===== src/rtl/mux4_rr_arbiter_if.sv =====
// Handshake and select bundle between mux4_rr_arbiter, its four sources
// and the single consumer of the shared 32-bit bus.
//   master : the arbiter (drives sel/gnt/out_valid/xfer_done)
//   slave  : the environment (drives req/out_ready)
interface mux4_rr_arbiter_if;
  logic [3:0] req;        // request per source, bit i = mux input i
  logic       out_ready;  // consumer accepts the current word
  logic [1:0] sel;        // mux_4x1 select
  logic [3:0] gnt;        // one-hot grant, zero when idle
  logic       out_valid;  // shared-bus word valid
  logic       xfer_done;  // registered pulse after each accepted word

  modport master (
    input  req,
    input  out_ready,
    output sel,
    output gnt,
    output out_valid,
    output xfer_done
  );

  modport slave (
    output req,
    output out_ready,
    input  sel,
    input  gnt,
    input  out_valid,
    input  xfer_done
  );
endinterface


===== src/rtl/mux4_rr_arbiter.sv =====
// Round-robin scheduler for a shared 4:1 32-bit mux. Grants one of four
// requesters, drives the mux select and runs valid/ready toward the consumer.
// Re-arbitration happens on the same edge as a transfer or a withdraw, so
// back-to-back grants carry no idle bubble.
//
// Optional feature: define MUX_ARB_HOLD_EN to let a source keep the grant for
// up to MAX_HOLD consecutive transfers while it keeps requesting.
module mux4_rr_arbiter #(
  parameter int unsigned MAX_HOLD  = 4,
  parameter logic [1:0]  RESET_PTR = 2'd3
) (
  input  logic                clk,
  input  logic                reset,
  mux4_rr_arbiter_if.master   bus
);

  typedef enum logic [0:0] {StIdle, StGrant} state_e;

  state_e     state_q, state_d;
  logic [1:0] sel_q, sel_d;
  logic [1:0] last_q, last_d;
  logic [3:0] gnt_q, gnt_d;
  logic       xfer_done_q, xfer_done_d;

`ifdef MUX_ARB_HOLD_EN
  localparam logic [3:0] HoldLimit = 4'(MAX_HOLD - 1);
  logic [3:0] hold_cnt_q, hold_cnt_d;
`endif

  // MAX_HOLD must lie in 1..15; an out-of-range value leaves this scope visible
  // in the elaborated hierarchy.
  if (MAX_HOLD < 1 || MAX_HOLD > 15) begin : g_max_hold_out_of_range
  end

  logic       out_valid;
  logic       xfer;
  logic [1:0] search_ptr;
  logic [2:0] pick;       // {found, index}
  logic       rearb;

  // First set bit of r at or after ptr+1, wrapping mod 4; ptr itself is last.
  function automatic logic [2:0] rr_pick(input logic [3:0] r, input logic [1:0] ptr);
    logic [2:0] res;
    logic [1:0] idx;
    res = 3'b000;
    // Walk from farthest to nearest so the nearest hit is the one kept.
    for (int k = 4; k >= 1; k--) begin
      idx = ptr + k[1:0];
      if (r[idx]) res = {1'b1, idx};
    end
    return res;
  endfunction

  assign out_valid  = (state_q == StGrant) & bus.req[sel_q];
  assign xfer       = out_valid & bus.out_ready;
  // Idle searches after the last served source; a live grant searches after itself.
  assign search_ptr = (state_q == StIdle) ? last_q : sel_q;
  assign pick       = rr_pick(bus.req, search_ptr);

  // State register.
  always_ff @(posedge clk) begin
    if (reset) begin
      state_q <= StIdle;
    end else begin
      state_q <= state_d;
    end
  end

  // Next-state and next register values, including re-arbitration.
  always_comb begin
    state_d     = state_q;
    sel_d       = sel_q;
    gnt_d       = gnt_q;
    last_d      = last_q;
    xfer_done_d = 1'b0;
    rearb       = 1'b0;
`ifdef MUX_ARB_HOLD_EN
    hold_cnt_d  = hold_cnt_q;
`endif

    unique case (state_q)
      StIdle: begin
        if (pick[2]) rearb = 1'b1;
      end
      StGrant: begin
        if (xfer) begin
          xfer_done_d = 1'b1;
          last_d      = sel_q;
`ifdef MUX_ARB_HOLD_EN
          // A transfer implies req[sel] is still high, so only the budget matters.
          if (hold_cnt_q < HoldLimit) begin
            hold_cnt_d = hold_cnt_q + 4'd1;
          end else begin
            rearb = 1'b1;
          end
`else
          rearb = 1'b1;
`endif
        end else if (!bus.req[sel_q]) begin
          // Withdraw: treat the source as served and move on.
          last_d = sel_q;
          rearb  = 1'b1;
        end
      end
      default: ;
    endcase

    if (rearb) begin
`ifdef MUX_ARB_HOLD_EN
      hold_cnt_d = 4'd0;
`endif
      if (pick[2]) begin
        state_d = StGrant;
        sel_d   = pick[1:0];
        gnt_d   = 4'b0001 << pick[1:0];
      end else begin
        state_d = StIdle;
        gnt_d   = 4'b0000;
      end
    end
  end

  // Registered datapath: select, grant, pointer, done pulse, hold counter.
  always_ff @(posedge clk) begin
    if (reset) begin
      sel_q       <= 2'd0;
      gnt_q       <= 4'b0000;
      last_q      <= RESET_PTR;
      xfer_done_q <= 1'b0;
`ifdef MUX_ARB_HOLD_EN
      hold_cnt_q  <= 4'd0;
`endif
    end else begin
      sel_q       <= sel_d;
      gnt_q       <= gnt_d;
      last_q      <= last_d;
      xfer_done_q <= xfer_done_d;
`ifdef MUX_ARB_HOLD_EN
      hold_cnt_q  <= hold_cnt_d;
`endif
    end
  end

  // Outputs: all registered except out_valid.
  always_comb begin
    bus.sel       = sel_q;
    bus.gnt       = gnt_q;
    bus.xfer_done = xfer_done_q;
    bus.out_valid = out_valid;
  end

endmodule


===== src/flat_wrapper.sv =====
// flat-port wrapper written by rule: the top's interface ports become plain ports
module mux4_rr_arbiter_flat 
#(
  parameter int unsigned MAX_HOLD  = 4,
  parameter logic [1:0]  RESET_PTR = 2'd3
)
  (clk, reset, bus_req, bus_out_ready, bus_sel, bus_gnt, bus_out_valid, bus_xfer_done);
  mux4_rr_arbiter_if bus_i ();
  input  logic clk;
  input  logic reset;
  input wire logic [$bits(bus_i.req)-1:0] bus_req;
  input wire logic [$bits(bus_i.out_ready)-1:0] bus_out_ready;
  output wire logic [$bits(bus_i.sel)-1:0] bus_sel;
  output wire logic [$bits(bus_i.gnt)-1:0] bus_gnt;
  output wire logic [$bits(bus_i.out_valid)-1:0] bus_out_valid;
  output wire logic [$bits(bus_i.xfer_done)-1:0] bus_xfer_done;
  assign bus_i.req = bus_req;
  assign bus_i.out_ready = bus_out_ready;
  assign bus_sel = bus_i.sel;
  assign bus_gnt = bus_i.gnt;
  assign bus_out_valid = bus_i.out_valid;
  assign bus_xfer_done = bus_i.xfer_done;
  mux4_rr_arbiter #(.MAX_HOLD(MAX_HOLD), .RESET_PTR(RESET_PTR)) u_core (.clk(clk), .reset(reset), .bus(bus_i));
endmodule

===== config.mk =====
export PLATFORM = ihp-sg13g2
export DESIGN_NAME = mux4_rr_arbiter_flat
export DESIGN_NICKNAME = d
export VERILOG_FILES = /design/src/rtl/mux4_rr_arbiter_if.sv /design/src/rtl/mux4_rr_arbiter.sv /design/src/flat_wrapper.sv
export SDC_FILE = /design/constraint.sdc
export NUM_CORES = 1
export LEC_CHECK = 0
export BUFFER_PORTS_ARGS = -buffer_cell sg13g2_buf_2
export CORE_AREA = 25 25 88 91
export CTS_CLUSTER_DIAMETER = 150
export DETAILED_ROUTE_END_ITERATION = 8
export DIE_AREA = 0 0 113 116
export MAX_ROUTING_LAYER = Metal4
export SETUP_SLACK_MARGIN = 0.4
export SLEW_MARGIN = 10
export SYNTH_ARGS = -nofsm -noshare
export SYNTH_HDL_FRONTEND = slang
export SYNTH_SLANG_ARGS = --single-unit

===== constraint.sdc =====
create_clock -name clk -period 1.05 [get_ports clk]
set_input_delay 0.105 -clock clk [delete_from_list [all_inputs] [get_ports clk]]
set_output_delay 0.105 -clock clk [all_outputs]
set_load 0.005 [all_outputs]

==> results.py, run 1 <==
metrics = {
    "status": {
        "status": "complete, but fails checks",
        "violations": "negative setup slack",
    },
    "logic_synthesis": {
        "synth_cells": 71,
        "synth_compound_area_share_pct": 12.5,
        "synth-simple-area-share_pct": 29.2,
        "synth_area_um2": 1110,
        "ys_ff_latch": 10,
        "yosysWarnings": 1,
        "avgSynthCellArea_um2": 15.6,
        "synth-xor-area-share_pct": 0,
        "synth.area.top_cells": "dfrbpq_1, a21oi_1, or2_1",
        "synth_comb_area_leader": "simple AND/OR/NAND/NOR gates",
        "synth.yosys.seq_area_share_pct": 44.3,
        "synth_area_leader_cell": "dfrbpq_1",
        "synth.top_cell.area_share_pct": 44.3,
        "synthDistinctLibCells": 24,
        "yosys-mux-area-fraction_pct": 8.53,
    },
    "timing": {
        "clock_skew_ps": 4.70,
        "tns_ps": -125,
        "min_period_ps": 1090,
        "fin_ws_ps": -40.5,
        "worstMarginPinSlew_ps": 152,
        "whs_ps": 93.1,
        "fmax_ghz": 0.917,
        "finalHoldViolCount": 0,
        "slew_headroom_pct": 93.9,
        "setup_violations": 4,
        "drv_fanout": 0,
        "rsz0062_at_grt": "yes",
        "slew_violations": 0,
        "timing.final.crit_share_pct": 104,
    },
    "clock_tree": {
        "cts_tree": "built",
        "cts.sinks": 10,
        "path_clk_slew_ps": 70,
        "clk_path_buf_depth": 2,
        "postCtsHoldBufs": 0,
        "clkLatencyLatePin_ps": 170,
        "h-tree-depth": 1,
        "cts_buffers": 3,
        "cts_root_buffer": "buf_2",
    },
    "hold_path": {
        "hold_class": "input port to register",
        "min_from": "reset",
        "hold_depth": 2,
        "holdPathEnd": "u_core.bus.gnt[0]",
    },
    "global_routing": {
        "grt_max_degree": 8,
        "grt_use_total_pct": 3.67,
        "use_metal3_pct": 3.92,
        "grt_pass1_vias": 635,
        "busiest_layer": "Metal2",
        "antenna_found_initial": 0,
        "grt_pass1_wl_um": 3780,
        "grt.metal4_usage_pct": 0,
        "grtUsagemetal2_pct": 7.03,
        "grt_overflow_total": 0,
    },
    "setup_path": {
        "critPathMaxFanout": 4,
        "cp_top_family": "simple AND/OR/NAND/NOR gates",
        "cp.required_ps": 1100,
        "reg2reg_to": "u_core.bus.gnt[1]",
        "r2r_cells": 6,
        "path_cells": "mux4_1 -> nor2b_2 -> a221oi_1 -> buf_2 -> or2_2 -> a21oi_2",
        "regToRegStartpoint": "u_core.bus.sel[0]",
        "max_stage_delay_ps": 210,
        "crit_arrival_ps": 1140,
        "cp_slowest_cell": "dfrbpq_2",
        "critPathCaptureType": "register",
        "worstSetupPathType": "register to register",
        "startpoint_type": "register",
        "path_buf_inv": 1,
        "reg2reg_slack_ps": -40,
    },
    "die": {
        "io-pin-count": 15,
        "start_util_pct": 27.6,
        "die_width_um": 113,
        "tap-cell-count": 0,
        "core_area_um2": 4010,
        "die-area_um2": 13100,
        "dieHeight_um": 116,
        "placementRows": 17,
    },
    "placed_design": {
        "gp_congestion": 0.593,
        "dp_cells": 108,
        "port_buffers": 14,
        "place_area_um2": 1390,
        "dp_hpwl_um": 1830,
    },
    "detailed_routing": {
        "firstDrtPassIters": 4,
        "drt_iter0_drc": 47,
        "num_vias": 593,
        "drc": 0,
        "wirelength_um": 2360,
        "drtAntennaViolNets": 0,
        "metal2Wirelength_um": 1330,
        "dr_wl_metal4_um": 26,
        "wl_metal3_um": 1010,
        "wire_per_inst_um": 19.8,
        "routed_via_density": 4.98,
    },
    "power": {
        "power_mw": 0.974,
        "p_leak_nw": 160,
        "p_per_area_nw_per_um2": 621,
        "ir_drop_mv": 6.18,
    },
    "finish": {
        "stdcell_area_um2": 1570,
        "drive_gt1_share_pct": 33.6,
        "fill_cells": 268,
        "layout.nets": 127,
        "finalNonFillerCells": 119,
        "seqCellArea_um2": 495,
        "diodes": 0,
        "multi_input_area_um2": 599,
        "final_common_cell": "buf_2",
        "layout_common_cells": "buf_2, buf_1, tiehi, nand2_1, dfrbpq_1",
        "syn_to_final_growth_pct": 41.6,
    },
    "run": {
        "max_cap_violations": 0,
    },
}
## registers in the layout, summed over array words and instances, names as in the netlist
signal and count:
u_core.bus.gnt 4, u_core.bus.sel 2, u_core.last_q 2, u_core.bus.xfer_done 1
u_core.state_q 1
## layout make-up
type,count,share of cell area [%]
multi-input combinational,55,38.2
inverter,3,1.04
tie,10,4.63
timing repair buffer,37,22.3
sequential,10,31.6
clock buffer,4,2.20
## repair_timing
item / 4_1_cts / 5_1_grt
endpoints found under the setup margin: 12 / 12
setup buffers: 4 / 3
gates resized for setup: 2 / 14
pin swaps: 4 / 11
## report_power, final
group / switching, mW / internal [mW] / total, mW
clock: 0.0872 / 0.0676 / 0.155
combinational: 0.102 / 0.142 / 0.244
sequential: 0.0224 / 0.553 / 0.575
total: 0.212 / 0.762 / 0.974
## metal layers
metal,share of wire (%),up-vias
Metal2,56,252
Metal4,1.1,0
Metal1,-,335
Metal5,0,-
Metal3,43,6
## cell usage after synthesis
master / count
a221oi_1: 1
mux2_1: 2
nor2b_1: 4
or2_2: 1
dfrbpq_1: 10
buf_8: 1
nor2b_2: 1
mux4_1: 1
or2_1: 6
nor3_1: 1
nand4_1: 2
nand2b_1: 4
a22oi_1: 3
and2_1: 3
a21oi_1: 7
nand2_1: 7
tiehi: 1
inv_1: 3
nor2_1: 6
o21ai_1: 3
mux2_2: 1
nand3_1: 1
buf_4: 1
nand2_2: 1
## logic make-up (layout without fill, tap and decap cells)
logic type	after synthesis	count (layout)
compound gates	14	14
buf+inv	5	44
flops	10	10
mux	4	4
other cells	1	10
simple gates	37	37
## how the worst max path moves through the flow
stage,from,end,cells past startpoint
5_1_grt,u_core.bus.sel[0],u_core.bus.gnt[1],8
4_1_cts,u_core.bus.sel[0],u_core.bus.gnt[2],6
3_3_place_gp,u_core.bus.sel[0],u_core.bus.gnt[1],6
3_5_place_dp,u_core.bus.sel[0],u_core.bus.gnt[3],6
2_1_floorplan,u_core.bus.sel[0],u_core.bus.gnt[1],5
6_report,u_core.bus.sel[0],u_core.bus.gnt[1],6
## metrics by stage
step           utilization (%)  setup WS [ps]
2_1_floorplan                -           13.2
3_3_place_gp              34.7          -48.1
3_5_place_dp              34.7          -55.6
4_1_cts                   36.6          -25.9
5_1_grt                   39.1           -108
6_report                  39.1          -40.5
Power figures use the tool's default switching activity.
==> inputs of run 2 (changes only) <==
- GPL_TIMING_DRIVEN: not set -> 0
==> run 2 against run 1 <==
Effect of this change:
- the flow still finishes with violations (negative setup slack)
- first-iteration DRC count up 77%
- sequential cell count unchanged
- global-route usage about the same
- largest power group unchanged
==> results.py, run 2 (synthesis gave the netlist of run 1 again) <==
metrics = {
    "detailed_routing": {
        "drc": 0,
        "wire_per_inst_um": 21.7,
        "firstDrtPassIters": 2,
        "wirelength_um": 2450,
        "num_vias": 586,
        "routed_via_density": 5.19,
        "drt_iter0_drc": 83,
        "drtAntennaViolNets": 0,
    },
    "clock_tree": {
        "cts_root_buffer": "buf_2",
        "cts_tree": "built",
        "clk_path_buf_depth": 2,
        "path_clk_slew_ps": 60,
        "clkLatencyLatePin_ps": 160,
        "cts.sinks": 10,
        "postCtsHoldBufs": 0,
        "h-tree-depth": 1,
        "cts_buffers": 3,
    },
    "finish": {
        "layout_common_cells": "buf_2, buf_1, tiehi, nand2_1, dfrbpq_1",
        "final_common_cell": "buf_2",
        "final_core_utilization_pct": 38.3,
        "syn_to_final_growth_pct": 38.7,
        "fill_cells": 279,
        "layout.nets": 121,
        "seqCellArea_um2": 495,
        "drive_gt1_share_pct": 31.0,
        "multi_input_area_um2": 586,
        "diodes": 0,
        "stdcell_area_um2": 1530,
        "largest_reg_flops": 4,
    },
    "timing": {
        "rsz0062_at_grt": "yes",
        "finalHoldViolCount": 0,
        "fmax_ghz": 0.857,
        "fin_ws_ps": -118,
        "clock_skew_ps": 6.39,
        "min_period_ps": 1170,
        "drv_fanout": 0,
        "worstMarginPinSlew_ps": 257,
        "slew_headroom_pct": 89.7,
        "timing.final.crit_share_pct": 111,
        "whs_ps": 75.7,
        "setup_violations": 6,
        "slew_violations": 0,
    },
    "global_routing": {
        "grt_overflow_total": 0,
        "grt_pass1_wl_um": 3890,
        "grt_pass1_vias": 603,
        "antenna_found_initial": 0,
        "grt_use_total_pct": 3.70,
        "grt_max_degree": 9,
    },
    "die": {
        "tap-cell-count": 0,
        "die-area_um2": 13100,
        "die_width_um": 113,
        "start_util_pct": 27.6,
        "dieHeight_um": 116,
        "core_area_um2": 4010,
        "placementRows": 17,
        "io-pin-count": 15,
    },
    "setup_path": {
        "cpMostUsedCell": "a21oi_2",
        "max_stage_delay_ps": 200,
        "cp_slowest_cell": "dfrbpq_2",
        "crit_arrival_ps": 1210,
        "worstSetupPathType": "register to register",
        "cp.required_ps": 1100,
        "critPathCaptureType": "register",
        "critPathMaxFanout": 6,
        "startpoint_type": "register",
        "path_cells": "buf_8 -> buf_16 -> nor3_2 -> a21oi_2 -> o21ai_1 -> a221oi_1 -> buf_2 -> or2_2 -> a21oi_2",
    },
    "power": {
        "ir_drop_mv": 3.45,
        "p_leak_nw": 159,
        "p_per_area_nw_per_um2": 622,
    },
    "status": {
        "status": "complete, but fails checks",
        "violations": "negative setup slack",
    },
    "placed_design": {
        "gp_congestion": 0.589,
        "dp_hpwl_um": 1700,
        "place_area_um2": 1310,
        "port_buffers": 13,
    },
    "hold_path": {
        "hold_class": "input port to register",
    },
    "run": {
        "max_cap_violations": 0,
    },
}
run 2: changes by cell type in the layout (fill, tap and decap cells not counted):
cell     before  now
buf_16        0    1
buf_1        17   13
a21oi_1       3    4
buf_4         0    1
buf_2        21   18
nor2_2        3    1
nor2_1        3    5
buf_8         3    2
a21oi_2       4    3
run 2: stage by stage:
stage,TNS [ps],setup slack (ps),total power [mW],instances
finish,-512,-118,0.954,113
global route,-912,-159,1.01,113
CTS,-78.6,-22.2,0.944,109
detailed placement,-1040,-215,0.759,95
global placement,-416,-108,0.754,93
floorplan,0,13.2,0.699,80
run 2: layout make-up:
cell class | count | area share [%]
Buffer | 2 | 2.48
Clock buffer | 4 | 2.25
Inverter | 3 | 1.06
Multi-Input combinational cell | 55 | 38.2
Sequential cell | 10 | 32.3
Tie cell | 10 | 4.73
Timing Repair Buffer | 29 | 19.0
run 2: critical path: cells and delay by family (launching register included):
family	cells	cell delay, ps
flops	1	200
simple gates	2	220
compound gates	4	360
buf+inv	3	270
run 2: repair_timing:
item                       CTS  global route
setup buffers               10             4
pin swaps                   14             9
gates resized for setup      9             4
setup endpoints to repair   11            11
run 2: path summary, 6_finish.rpt:
kind / end / cells after the start / from / slack [ps]
worst max-delay path: u_core.bus.gnt[1] / 9 / u_core.state_q / -120
worst min-delay path: u_core.bus.gnt[2] / 2 / reset / 80
worst min register to register: u_core.bus.gnt[0] / 2 / u_core.bus.gnt[0] / 320
worst max register to register: u_core.bus.gnt[1] / 9 / u_core.state_q / -120
run 2: layer usage:
layer / share of wire (%) / GRT usage, % / routed length (µm)
Metal5: 0 / - / 0
Metal3: 39 / 3.58 / 964
Metal2: 59 / 7.56 / 1440
Metal4: 1.8 / 0 / 44
run 2: power by group:
| part | total (mW) | internal, mW | switching, mW |
|---|---|---|---|
| Combinational | 0.232 | 0.132 | 0.100 |
| Clock | 0.148 | 0.0675 | 0.0803 |
| Sequential | 0.574 | 0.553 | 0.0208 |
| Total | 0.954 | 0.752 | 0.202 |
==> inputs of run 3 (changes only) <==
- TNS_END_PERCENT: not set -> 5
- clock period: 1.05 -> 1.4 ns (I/O delays scaled with it)
==> run 3 against run 2 <==
Effect of this change:
- hold slack better by 42 ps
- critical path depth did not move
- fmax is 0.47% higher
- register-to-register slack improved by 360 ps
- final area is 3.1% lower
- critical path type unchanged
- combinational power decreased by 29%
- final cell count shrank 4.4%
- the flow now finishes without violations
- sequential cell count stayed put
==> results.py, run 3 (synthesis gave the netlist of run 1 again) <==
metrics = {
    "global_routing": {
        "grt_pass1_wl_um": 3820,
        "grt_overflow_total": 0,
        "grt_pass1_vias": 599,
        "grt_use_total_pct": 3.73,
        "antenna_found_initial": 0,
        "grt_max_degree": 9,
    },
    "finish": {
        "layout.nets": 116,
        "largest_reg_flops": 4,
        "fill_cells": 263,
        "drive_gt1_share_pct": 32.4,
        "stdcell_area_um2": 1490,
        "diodes": 0,
        "final_common_cell": "buf_2",
        "syn_to_final_growth_pct": 34.4,
        "layout_common_cells": "buf_2, tiehi, buf_1, nand2_1, dfrbpq_1",
    },
    "detailed_routing": {
        "drt_iter0_drc": 66,
        "drtAntennaViolNets": 0,
        "firstDrtPassIters": 4,
        "wire_per_inst_um": 22.3,
        "wirelength_um": 2410,
        "routed_via_density": 5.62,
        "num_vias": 607,
        "drc": 0,
    },
    "timing": {
        "finalHoldViolCount": 0,
        "min_period_ps": 1160,
        "tns_ps": 0,
        "setup_violations": 0,
        "rsz0062_at_grt": "yes",
        "slew_headroom_pct": 90.0,
        "drv_fanout": 0,
        "worstMarginPinSlew_ps": 250,
        "clock_skew_ps": 0.730,
        "fmax_ghz": 0.861,
        "timing.final.crit_share_pct": 83.0,
        "slew_violations": 0,
    },
    "hold_path": {
        "holdPathEnd": "u_core.bus.gnt[0]",
        "hold_class": "input port to register",
        "min_from": "reset",
        "hold_depth": 2,
    },
    "power": {
        "cell_internal_pwr_mw": 0.557,
        "combPwrFrac_pct": 23.3,
        "p_sw_mw": 0.146,
        "power.share.clock_pct": 15.3,
        "p_sw_share_pct": 20.8,
        "pwr-share-seq_pct": 61.4,
        "ir_drop_mv": 3.59,
        "p_leak_nw": 164,
        "p_per_area_nw_per_um2": 472,
        "power_mw": 0.702,
    },
    "die": {
        "die_width_um": 113,
        "placementRows": 17,
        "tap-cell-count": 0,
        "core_area_um2": 4010,
        "io-pin-count": 15,
        "start_util_pct": 27.6,
        "die-area_um2": 13100,
        "dieHeight_um": 116,
    },
    "placed_design": {
        "gp_congestion": 0.601,
        "place_area_um2": 1310,
        "port_buffers": 13,
        "dp_hpwl_um": 1740,
    },
    "clock_tree": {
        "clkLatencyLatePin_ps": 150,
        "cts_buffers": 3,
        "clk_path_buf_depth": 2,
        "path_clk_slew_ps": 60,
        "h-tree-depth": 1,
        "cts_tree": "built",
        "cts_root_buffer": "buf_2",
        "cts.sinks": 10,
    },
    "setup_path": {
        "cp.required_ps": 1440,
        "r2r_cells": 9,
        "reg2reg_to": "u_core.bus.gnt[1]",
        "startpoint_type": "register",
        "critPathMaxFanout": 6,
        "reg2reg_slack_ps": 240,
        "crit_arrival_ps": 1200,
        "critPathCaptureType": "register",
        "regToRegStartpoint": "u_core.state_q",
        "worstSetupPathType": "register to register",
    },
    "status": {
        "status": "finished clean",
    },
    "run": {
        "max_cap_violations": 0,
    },
}
run 3: power groups by stage:
stage | Combinational [mW] | Sequential (mW) | Clock [mW]
after floorplan | 0.0897 | 0.433 | 0
after global placement | 0.128 | 0.436 | 0
after detailed placement | 0.130 | 0.437 | 0
after CTS | 0.154 | 0.429 | 0.113
after global routing | 0.180 | 0.433 | 0.126
final | 0.164 | 0.431 | 0.108
run 3: metrics by stage:
stage,setup WS [ps],utilization (%),hold slack [ps],instances
after floorplan,363,-,277,80
after global placement,244,32.3,284,93
after detailed placement,145,32.7,286,95
after CTS,305,36.3,111,106
after global routing,186,37.1,99.8,108
final,238,37.1,118,108
run 3: metal layers:
layer   GRT usage, %  routed length [µm]  vias up
Metal5             -                   0        -
Metal4             0                  74        0
Metal3          3.75                1010       20
Metal2          7.42                1320      273
Metal1             -                   -      314
run 3: worst max-delay path, stage by stage (launching register included):
cell and delay, ps:
dfrbpq_2 200, buf_8 80, buf_16 70, nor3_2 80
a21oi_2 40, o21ai_1 140, a221oi_1 120, buf_2 120
or2_2 140, a21oi_2 50
run 3: how the worst max path moves through the flow:
stage | slack (ps) | from | to
after global placement | 240 | u_core.bus.sel[0] | u_core.bus.gnt[1]
after global routing | 190 | u_core.state_q | u_core.bus.gnt[1]
after CTS | 300 | u_core.state_q | u_core.bus.gnt[1]
after detailed placement | 150 | u_core.state_q | u_core.bus.gnt[3]
after floorplan | 360 | u_core.bus.sel[0] | u_core.bus.gnt[1]
final | 240 | u_core.state_q | u_core.bus.gnt[1]
run 3: what timing repair did:
action / CTS / global route
setup endpoints to repair: 8 / 8
pin swaps: 5 / 3
cloned: 0 / 0
gates resized for setup: 8 / 4
setup buffers: 7 / 2
hold buffers: 0 / 0
run 3: cell type report:
cell class	count	area (µm²)	area share, %
sequential	10	495	33.3
clock buffer	4	34.5	2.32
buffer	2	38.1	2.56
tie	10	72.6	4.88
timing repair buffer	24	247	16.6
multi-input combinational	55	584	39.3
inverter	3	16.3	1.10
